**src/rtl/pingpong_frame_buffer_if.sv**
```systemverilog
// pingpong_frame_buffer_if: bundles the bank selects, byte-stream write port,
// pixel read port and status flags of the ping-pong frame store.
// master = mode FSM / loader / pixel fetch side, slave = frame buffer.
//
// Ports (signals):
//   read_bank1/2, write_bank1/2 : bank selects from the mode FSM
//   in_data/in_valid/in_ready   : packed-pixel byte stream (bit 7 = lowest pixel)
//   rd_en/rd_addr               : pixel read request and pixel index
//   rd_pixel/rd_valid           : pixel result, two cycles after rd_en
//   bank_full/frame_done        : write bank complete level / one-cycle pulse
//   err_conflict                : sticky read/write select collision
interface pingpong_frame_buffer_if #(
  parameter int FRAME_PIXELS = 1280
);
  localparam int PIX_AW = $clog2(FRAME_PIXELS);

  logic              read_bank1;
  logic              read_bank2;
  logic              write_bank1;
  logic              write_bank2;
  logic [7:0]        in_data;
  logic              in_valid;
  logic              in_ready;
  logic              rd_en;
  logic [PIX_AW-1:0] rd_addr;
  logic              rd_pixel;
  logic              rd_valid;
  logic              bank_full;
  logic              frame_done;
  logic              err_conflict;

  modport master (
    output read_bank1, read_bank2, write_bank1, write_bank2,
    output in_data, in_valid, rd_en, rd_addr,
    input  in_ready, rd_pixel, rd_valid, bank_full, frame_done, err_conflict
  );

  modport slave (
    input  read_bank1, read_bank2, write_bank1, write_bank2,
    input  in_data, in_valid, rd_en, rd_addr,
    output in_ready, rd_pixel, rd_valid, bank_full, frame_done, err_conflict
  );
endinterface

```
**src/rtl/pingpong_frame_buffer.sv**
```systemverilog
// Purpose: double-buffered 1bpp frame store between the byte loader and VGA pixel fetch.
// Latency: byte written on the accepting edge; pixel read returns 2 cycles after rd_en.
// Backpressure: in_ready is low on a bank swap, once the bank is full, on a
//               select conflict, and in IDLE; it never depends on in_valid.
//
// Ports:
//   CLK_40 : 40 MHz system clock
//   reset  : synchronous, active-high
//   bus    : pingpong_frame_buffer_if slave (selects, byte stream, pixel read, status)
// The interface instance must be built with the same FRAME_PIXELS as this module.
module pingpong_frame_buffer #(
  parameter int FRAME_PIXELS = 1280
) (
  input  logic                    CLK_40,
  input  logic                    reset,
  pingpong_frame_buffer_if.slave  bus
);

  localparam int BYTES   = FRAME_PIXELS / 8;
  localparam int PIX_AW  = $clog2(FRAME_PIXELS);
  localparam int BYTE_AW = $clog2(BYTES);

  localparam logic [BYTE_AW-1:0] LAST_BYTE = BYTE_AW'(BYTES - 1);
  localparam logic [PIX_AW:0]    PIX_LIMIT = (PIX_AW + 1)'(FRAME_PIXELS);

  // Bank storage; deliberately not cleared by reset.
  logic [7:0] bank1_mem [BYTES];
  logic [7:0] bank2_mem [BYTES];

  // ---------------------------------------------------------------------------
  // Write side
  // ---------------------------------------------------------------------------
  logic               wr_active;
  logic               wr_swap;
  logic               wr_accept;
  logic               in_ready_c;

  logic [BYTE_AW-1:0] wr_ptr_q,     wr_ptr_d;
  logic               wsel_q,       wsel_d;
  logic               bank_full_q,  bank_full_d;
  logic               frame_done_q, frame_done_d;
  logic               err_q,        err_d;

  assign wr_active = bus.write_bank1 ^ bus.write_bank2;
  // wsel_q remembers which bank the pointer belongs to; any change of the
  // active write bank restarts the frame.
  assign wr_swap   = wr_active & (bus.write_bank2 != wsel_q);

  // reset is included so nothing is offered while the block is being reset.
  assign in_ready_c = wr_active & ~wr_swap & ~bank_full_q & ~err_q & ~reset;
  assign wr_accept  = bus.in_valid & in_ready_c;

  always_comb begin
    wr_ptr_d     = wr_ptr_q;
    wsel_d       = wsel_q;
    bank_full_d  = bank_full_q;
    frame_done_d = 1'b0;
    err_d        = err_q
                 | (bus.read_bank1 & bus.write_bank1)
                 | (bus.read_bank2 & bus.write_bank2);

    if (wr_swap) begin
      wr_ptr_d    = '0;
      bank_full_d = 1'b0;
      wsel_d      = bus.write_bank2;
    end else if (wr_accept) begin
      if (wr_ptr_q == LAST_BYTE) begin
        // Pointer parks on the last byte; in_ready stays low until a swap.
        bank_full_d  = 1'b1;
        frame_done_d = 1'b1;
      end else begin
        wr_ptr_d = wr_ptr_q + BYTE_AW'(1);
      end
    end
  end

  always_ff @(posedge CLK_40) begin
    if (reset) begin
      wr_ptr_q     <= '0;
      wsel_q       <= 1'b0;
      bank_full_q  <= 1'b0;
      frame_done_q <= 1'b0;
      err_q        <= 1'b0;
    end else begin
      wr_ptr_q     <= wr_ptr_d;
      wsel_q       <= wsel_d;
      bank_full_q  <= bank_full_d;
      frame_done_q <= frame_done_d;
      err_q        <= err_d;
    end
  end

  // ---------------------------------------------------------------------------
  // Storage access. The read of stage 1 and the write share this block, so a
  // same-address read in the write cycle sees the old byte.
  // ---------------------------------------------------------------------------
  logic [BYTE_AW-1:0] rd_byte_idx;
  logic               rd_inrange;
  logic [7:0]         s1_byte_q;

  assign rd_byte_idx = bus.rd_addr[PIX_AW-1:3];
  assign rd_inrange  = ({1'b0, bus.rd_addr} < PIX_LIMIT);

  always_ff @(posedge CLK_40) begin
    if (wr_accept) begin
      // wr_accept excludes the swap cycle, so write_bank2 equals wsel_q here.
      if (bus.write_bank2) begin
        bank2_mem[wr_ptr_q] <= bus.in_data;
      end else begin
        bank1_mem[wr_ptr_q] <= bus.in_data;
      end
    end
    // Out-of-range indices never touch the arrays; the pixel is forced to 0.
    if (bus.rd_en && rd_inrange) begin
      s1_byte_q <= bus.read_bank2 ? bank2_mem[rd_byte_idx] : bank1_mem[rd_byte_idx];
    end
  end

  // ---------------------------------------------------------------------------
  // Read pipeline control
  // ---------------------------------------------------------------------------
  logic       s1_vld_q;
  logic [2:0] s1_bit_q;
  logic       s1_inrange_q;
  logic       s1_sel_ok_q;
  logic       rd_pixel_q, rd_pixel_d;
  logic       rd_valid_q;

  // Pixel index 0 lives in bit 7, so byte bit = 7 - bit_idx = ~bit_idx.
  always_comb begin
    rd_pixel_d = 1'b0;
    if (s1_inrange_q && s1_sel_ok_q) begin
      rd_pixel_d = s1_byte_q[~s1_bit_q];
    end
  end

  always_ff @(posedge CLK_40) begin
    if (reset) begin
      s1_vld_q     <= 1'b0;
      s1_bit_q     <= 3'd0;
      s1_inrange_q <= 1'b0;
      s1_sel_ok_q  <= 1'b0;
      rd_pixel_q   <= 1'b0;
      rd_valid_q   <= 1'b0;
    end else begin
      s1_vld_q   <= bus.rd_en;
      rd_valid_q <= s1_vld_q;
      if (bus.rd_en) begin
        s1_bit_q     <= bus.rd_addr[2:0];
        s1_inrange_q <= rd_inrange;
        s1_sel_ok_q  <= bus.read_bank1 ^ bus.read_bank2;
      end
      if (s1_vld_q) begin
        rd_pixel_q <= rd_pixel_d;
      end
    end
  end

  // ---------------------------------------------------------------------------
  // Outputs
  // ---------------------------------------------------------------------------
  assign bus.in_ready     = in_ready_c;
  assign bus.rd_pixel     = rd_pixel_q;
  assign bus.rd_valid     = rd_valid_q;
  assign bus.bank_full    = bank_full_q;
  assign bus.frame_done   = frame_done_q;
  assign bus.err_conflict = err_q;

endmodule

```
**src/flat_wrapper.sv**
```systemverilog
// flat-port wrapper written by rule: the top's interface ports become plain ports
module pingpong_frame_buffer_flat 
#(
  parameter int FRAME_PIXELS = 1280
)
  (CLK_40, reset, bus_read_bank1, bus_read_bank2, bus_write_bank1, bus_write_bank2, bus_in_data, bus_in_valid, bus_rd_en, bus_rd_addr, bus_in_ready, bus_rd_pixel, bus_rd_valid, bus_bank_full, bus_frame_done, bus_err_conflict);
  pingpong_frame_buffer_if #(.FRAME_PIXELS(FRAME_PIXELS)) bus_i ();
  input  logic CLK_40;
  input  logic reset;
  input wire logic [$bits(bus_i.read_bank1)-1:0] bus_read_bank1;
  input wire logic [$bits(bus_i.read_bank2)-1:0] bus_read_bank2;
  input wire logic [$bits(bus_i.write_bank1)-1:0] bus_write_bank1;
  input wire logic [$bits(bus_i.write_bank2)-1:0] bus_write_bank2;
  input wire logic [$bits(bus_i.in_data)-1:0] bus_in_data;
  input wire logic [$bits(bus_i.in_valid)-1:0] bus_in_valid;
  input wire logic [$bits(bus_i.rd_en)-1:0] bus_rd_en;
  input wire logic [$bits(bus_i.rd_addr)-1:0] bus_rd_addr;
  output wire logic [$bits(bus_i.in_ready)-1:0] bus_in_ready;
  output wire logic [$bits(bus_i.rd_pixel)-1:0] bus_rd_pixel;
  output wire logic [$bits(bus_i.rd_valid)-1:0] bus_rd_valid;
  output wire logic [$bits(bus_i.bank_full)-1:0] bus_bank_full;
  output wire logic [$bits(bus_i.frame_done)-1:0] bus_frame_done;
  output wire logic [$bits(bus_i.err_conflict)-1:0] bus_err_conflict;
  assign bus_i.read_bank1 = bus_read_bank1;
  assign bus_i.read_bank2 = bus_read_bank2;
  assign bus_i.write_bank1 = bus_write_bank1;
  assign bus_i.write_bank2 = bus_write_bank2;
  assign bus_i.in_data = bus_in_data;
  assign bus_i.in_valid = bus_in_valid;
  assign bus_i.rd_en = bus_rd_en;
  assign bus_i.rd_addr = bus_rd_addr;
  assign bus_in_ready = bus_i.in_ready;
  assign bus_rd_pixel = bus_i.rd_pixel;
  assign bus_rd_valid = bus_i.rd_valid;
  assign bus_bank_full = bus_i.bank_full;
  assign bus_frame_done = bus_i.frame_done;
  assign bus_err_conflict = bus_i.err_conflict;
  pingpong_frame_buffer #(.FRAME_PIXELS(FRAME_PIXELS)) u_core (.CLK_40(CLK_40), .reset(reset), .bus(bus_i));
endmodule
```
**config.mk**
```make
export PLATFORM = ihp-sg13g2
export DESIGN_NAME = pingpong_frame_buffer_flat
export DESIGN_NICKNAME = d
export VERILOG_FILES = /design/src/rtl/pingpong_frame_buffer_if.sv /design/src/rtl/pingpong_frame_buffer.sv /design/src/flat_wrapper.sv
export SDC_FILE = /design/constraint.sdc
export NUM_CORES = 2
export LEC_CHECK = 0
export ABC_AREA = 1
export BUFFER_PORTS_ARGS = -buffer_cell sg13g2_buf_2
export CAP_MARGIN = 20
export CELL_PAD_IN_SITES_DETAIL_PLACEMENT = 1
export CELL_PAD_IN_SITES_GLOBAL_PLACEMENT = 2
export CORE_ASPECT_RATIO = 0.7
export CORE_MARGIN = 35
export CORE_UTILIZATION = 35
export DETAILED_ROUTE_END_ITERATION = 10
export MAX_ROUTING_LAYER = Metal4
export PLACE_DENSITY_LB_ADDON = 0.15
export SYNTH_ARGS = -nofsm -noshare
export SYNTH_HDL_FRONTEND = slang
export SYNTH_SLANG_ARGS = --single-unit
```
**constraint.sdc**
```tcl
create_clock -name CLK_40 -period 1.7 [get_ports CLK_40]
set_input_delay 0 -clock CLK_40 [delete_from_list [all_inputs] [get_ports CLK_40]]
set_output_delay 0 -clock CLK_40 [all_outputs]
set_load 0.005 [all_outputs]
```
# Yosys cells after proc, flatten, opt, wreduce, memory -nomap -nowiden
# Memories as Yosys holds them, arrays and structs flattened.
# Cells that the tools add are included.
[totals] reg_bits=28 latchBits=0 ramBits=2560 mem_bits_ro=0 out_inout_bits=6 word_cells=55 memories=2
[memory_table] name="u_core.bank1_mem" depth=160 width=8 read_ports=1 rd_clocked_by_memory_dff=0 wr=1 line="pingpong_frame_buffer.sv:27" rtl="logic [7:0] bank1_mem [BYTES];"
[memory_table] name="u_core.bank2_mem" depth=160 width=8 read_ports=1 rd_clocked_by_memory_dff=0 wr=1 line="pingpong_frame_buffer.sv:28" rtl="logic [7:0] bank2_mem [BYTES];"
[op_classes] addsub=1 mul=0 div_mod_pow=0 n_lt_le_gt_ge=2 eq_ne=2 shift=0 n_mux=11 bitwise=19 n_reduce_logical=6
[ops] op="11-bit < comparator, second input constant" count=1
[ops] op="1-bit two-way mux" count=9
[ops] op="8-bit by 1-bit adder with 8-bit output, second input constant" count=1
[ops] op="1-bit bitwise AND" count=8
[ops] op="8-bit == test, second input constant" count=1
[ops] op="8-bit two-way mux" count=1
[ops] op="1-bit inverter" count=6
[ops] op="3-bit by 4-bit < comparator with 1-bit output, second input constant" count=1
[ops] op="2-bit AND reduction" count=2
[ops] op="1-bit binary-select mux with 3-bit select" count=1
[ops] op="3-bit inverter" count=1
[ops] op="3-bit OR reduction" count=1
[ops] op="1-bit logical AND" count=2
[ops] op="1-bit OR" count=2
[ops] op="2-bit OR reduction" count=1
[ops] op="1-bit XOR" count=2
[ops] op="1-bit != test" count=1

# Logic depth before layout (Yosys ltp)
[depth] depth_word=10 depth_mapped=19

# Worst setup path after synthesis
# Ideal clock, no wire load.
[synth_timing] path_type="register to register" start="register u_core.wsel_q" end="memory u_core.bank1_mem[100][7]" setup_time_ns=0.128 arrival_ns=1.386 required_ns=1.572 path_slack_ns=0.185 path_stages_with_launch=15 path_buffers=7 period_less_slack_ns=1.515 path_cell_list="dfrbpq_1 > nor2b_1 > o21ai_1 > buf_8 > nor4_2 > and2_1 > buf_8 > and2_2 > buf_8 > buf_16 > buf_16 > nand2_2 > buf_8 > buf_16 > o21ai_1"
[synth_via] elab_chain_cells=10
[synth_lines] element="start, declared" line="pingpong_frame_buffer.sv:39" rtl="logic wsel_q, wsel_d;"
[synth_lines] element="start signal, assigned" line="pingpong_frame_buffer.sv:86" rtl="wsel_q <= wsel_d;"
[synth_lines] element="1-bit != test" line="pingpong_frame_buffer.sv:47" rtl="assign wr_swap = wr_active & (bus.write_bank2 != wsel_q);"
[synth_lines] element="1-bit bitwise AND" line="pingpong_frame_buffer.sv:47"
[synth_lines] element="1-bit inverter" line="pingpong_frame_buffer.sv:50" rtl="assign in_ready_c = wr_active & ~wr_swap & ~bank_full_q & ~err_q & ~reset;"
[synth_lines] element="1-bit bitwise AND (4 in series)" line="pingpong_frame_buffer.sv:50"
[synth_lines] element="named net bus_in_ready" line="flat_wrapper.sv:18" rtl="output wire logic [$bits(bus_i.in_ready)-1:0] bus_in_ready;"
[synth_lines] element="1-bit bitwise AND" line="pingpong_frame_buffer.sv:51" rtl="assign wr_accept = bus.in_valid & in_ready_c;"
[synth_lines] element="1-bit two-way mux" line="pingpong_frame_buffer.sv:105" rtl="if (wr_accept) begin"
[synth_lines] element="1-bit two-way mux (not written as such)" line="pingpong_frame_buffer.sv:110" rtl="bank1_mem[wr_ptr_q] <= bus.in_data;"
[synth_lines] element="end, declared" line="pingpong_frame_buffer.sv:27"
# The timed path passes the listed nets, and every way through them passes these cells.

# Worst setup path in the final report
[layout_timing] start="input port bus_rd_addr[5]" end="register u_core.s1_byte_q[2]"
[layout_via] elab_chain_cells=2
[layout_lines] element="start, declared" line="flat_wrapper.sv:17" rtl="input wire logic [$bits(bus_i.rd_addr)-1:0] bus_rd_addr;"
[layout_lines] element="memory read 160 x 8 bit, or another cell as far along"
[layout_lines] element="8-bit two-way mux or 1-bit logical AND (tied branches)" line="pingpong_frame_buffer.sv:115, pingpong_frame_buffer.sv:114"
[layout_lines] element="end signal, assigned" line="pingpong_frame_buffer.sv:115" rtl="s1_byte_q <= bus.read_bank2 ? bank2_mem[rd_byte_idx] : bank1_mem[rd_byte_idx];"
[layout_lines] element="end, declared" line="pingpong_frame_buffer.sv:99" rtl="logic [7:0] s1_byte_q;"
# Parallel ways exist; a longest one is shown, timed or not.
# A chain may end at the register's enable or synchronous reset.

==> metrics.md <==
| Metric | Value |
|---|---|
| Gate count after technology mapping | `~15000` |
| Core Area | `approximately 750000 um^2` |
| Compound-Gate Fraction of Synth Area | `0.148` |
| Root buffer cell | `buf_16` |
| XOR/XNOR Fraction of Synth Area | `0.000166` |
| Initial antenna violation count | `20` |
| Via density | `~5.6` |
| Failing checks | `fanout limit, setup timing` |
| Starting DRT DRC Count | `approximately 3800` |
| Type of the worst setup path | `primary input to flip-flop` |
| Post-synthesis register bit count | `around 2600` |
| Simple-Gate Fraction of Synth Area | `0.191` |
| Final Cycle Share | `1.19` |
| Io pins | `33` |
| RD Place Congestion | `approximately 0.55` |
| Setup tns final | `-156.84 ns` |
| Worst-margin pin slew | `approximately 0.56 ns` |
| Final setup skew | `0.0205 ns` |
| CP arrival | `2.39 ns` |
| MaxCap Viol Count | `0` |
| Post-synth top flop | `dfrbpq_1` |
| Distinct cells, synth | `38` |
| Max IR drop VDD | `36.9 mV` |
| CTS buffer count | `slightly below 400` |
| Commonest cells in the netlist | `o21ai_1 (3321), nand2_1 (2602), dfrbpq_1 (2588)` |
| WL per Instance | `~34 um` |
| Slew Limit Fails | `0` |
| Post-synth top area cell | `dfrbpq_1` |
| Grt ovf | `0` |
| Max Fclk | `between 400 and 500 MHz` |
| Rows | `between 150 and 200` |
| Post-synth top area share | `0.483` |
| First-pass GRT wire length | `991000 um` |
| Initial Util | `0.351` |
| Port bufs | `32` |
| Post-DP HPWL | `approximately 550000 um` |
| Register area share after synthesis | `0.483` |
| Worst Path Max Fanout | `8` |
| Filler cells | `roughly 52000` |
| Cells after DPL | `19800` |
| Chip height | `795 um` |
| Largest net degree at the start of global routing | `9` |
| Vias | `approximately 110k` |
| Largest family of logic cells by synthesized area | `simple AND/OR/NAND/NOR gates` |
| Avg Inst Size Synth | `~17 um^2` |
| Routed WL | `about 690000 um` |
| Clock H-tree levels | `6` |
| Fin area | `between 300000 and 400000 um^2` |
| CTS tree | `done` |
| Hold Slack | `0.256 ns` |
| Final min period | `between 2 and 2.5 ns` |
| Syn-to-layout area delta | `18.4%` |
| CP endpoint kind | `flip-flop` |
| Die area | `879000 um^2` |
| Antenna Nets Post-Route | `0` |
| Clock transition at path regs | `roughly 0.03 ns` |
| Syn. warnings | `1` |
| Req. time, crit path | `2.07 ns` |
| Initial DRT Pass Iterations | `5` |
| Total power per unit cell area | `474 nW/um^2` |
| Pins over their fanout limit | `1` |
| Clock Latency Late Sink | `slightly below 0.5 ns` |
| Startpoint types | `primary input` |
| Final Hold Viols | `0` |
| Synth Cell Area | `263000 um^2` |
| GRT Total Usage | `0.135` |
| Worst hold path class | `primary input to flip-flop` |
| NumNets Final | `between 20000 and 25000` |
| Cell with the most instances after synthesis | `o21ai_1` |
| Max_slew headroom | `0.775` |
| Share of cells above drive strength 1 | `0.179` |
| Top cells by area, synth | `dfrbpq_1 (48%), o21ai_1 (11%), buf_16 (8.9%), nand2_1 (7.2%), buf_8 (4.6%)` |
| Mux cell area share after synthesis | `0.000414` |
| Clock sink count | `2588` |
| Vias in the first global route | `between 100k and 150k` |
| Slack of the critical path | `-0.325 ns` |
| Fin cells | `just over 20000` |
| Pwr Total | `roughly 150000 uW` |
| Maximum buffer depth of the clock tree | `4` |
| DP Area | `approximately 280000 um^2` |
| Post-detailed-route DRC marker count | `0` |
| Tapcell Cnt | `0` |
| RSZ-0062 raised after global routing | `true` |
| Die X | `about 1100 um` |
| Leakage power | `between 20 and 30 uW` |
| # setup viols final | `2326` |
| Status | `finished with violations` |
per-stage QoR:
| stage | setup slack, ns | util |
|---|---|---|
| 6_report | -0.325 | 0.416 |
| 4_1_cts | -0.291 | 0.410 |
| 2_1_floorplan | 0.185 | - |
| 3_5_place_dp | -1.32 | 0.379 |
| 5_1_grt | -0.415 | 0.416 |
| 3_3_place_gp | -1.23 | 0.379 |
logic make-up (layout without fill, tap and decap cells):
kind of cell | after synthesis | count (layout)
other | 1 | 2593
XOR/XNOR | 3 | 3
AO/OA/AOI/OAI | 4264 | 4264
flip-flops | 2588 | 2588
AND/OR/NAND/NOR | 5897 | 5897
multiplexers | 6 | 6
buffers and inverters | 2376 | 4993
power breakdown:
| group | switching, uW | internal [uW] |
|---|---|---|
| registers | 80.7 | 82700 |
| clock network | 20200 | 36300 |
| logic | 5350 | 2890 |
| total | 25600 | 122000 |
layout make-up:
type                       instances  area, um^2  area share
antenna                            5        27.2   0.0000875
clock inverter                     1        10.9   0.0000350
timing repair buffer            3786       52000       0.167
clock buffer                     425       19300      0.0620
inverter                         781        4310      0.0139
tie                             2588       18800      0.0604
sequential                      2588      127000       0.408
multi-input combinational      10200       89900       0.289
metal layers:
metal	GRT usage	share of wire	wire, um	vias to the layer above
Metal1	-	-	-	59900
Metal2	0.201	0.47	324000	52600
Metal3	0.191	0.52	364000	716
Metal4	0.0000273	0.0085	5920	0
Metal5	-	0	0	-
flip-flops by register name, summed over array words and instances (netlist names), 3 cells and up:
name,flops
u_core.bank1_mem,1280
u_core.wr_ptr_q,8
u_core.bank2_mem,1280
u_core.s1_bit_q,3
u_core.s1_byte_q,8
cell usage in the layout, fill, tap and decap left out, types with 6 or more instances in the layout:
master / count
nand2_2: 1014
inv_1: 765
dfrbpq_2: 11
tiehi: 2588
mux2_1: 6
buf_4: 624
nor3_1: 59
a21o_1: 19
buf_2: 605
buf_8: 701
o21ai_1: 3321
nor2_1: 357
nand3_1: 1265
buf_16: 614
nor2_2: 23
a22oi_1: 15
buf_1: 1639
inv_4: 6
a21oi_1: 858
nand2_1: 2479
dfrbpq_1: 2577
and2_1: 6
nand3b_1: 97
a221oi_1: 39
dlygate4sd3_1: 28
and3_1: 7
inv_2: 10
nor2b_1: 16
nand2b_1: 555
a21oi_2: 12
path summary, 6_finish.rpt:
check                                                   startpoint                                  to  slack (ns)  cells past startpoint
worst min-delay path                                bus_in_data[7]   u_core.bank2_mem[64][7]$_DFFE_PP_        0.26                      4
worst max-delay path                                bus_rd_addr[5]       u_core.s1_byte_q[2]$_DFFE_PP_       -0.33                     20
worst max register to register   u_core.bank1_mem[70][2]$_DFFE_PP_       u_core.s1_byte_q[2]$_DFFE_PP_       -0.19                     16
worst min register to register  u_core.bank1_mem[152][4]$_DFFE_PP_  u_core.bank1_mem[152][4]$_DFFE_PP_        0.28                      2
critical path: stages:
cell     delay [ns]
buf_2          0.13
buf_1          0.20
buf_16         0.14
buf_8          0.11
buf_1          0.14
buf_1          0.20
a21oi_1        0.10
nand2_1        0.04
nand3_1        0.08
nand3_1        0.07
nand2_1        0.06
nand2_1        0.04
nand3_1        0.44
buf_4          0.19
nand3_1        0.05
nand2_2        0.07
nand2_2        0.08
nand3_1        0.12
nand2_1        0.05
nand2_1        0.05
timing repair:
action / in CTS / in global routing
gates resized for setup: 344 / 374
hold buffers: 28 / 0
endpoints found under the hold margin: 310 / 0
setup endpoints to repair: 2374 / 2480
pin swaps: 86 / 52
setup buffers: 65 / 88
(Power assumes the default switching activity.)
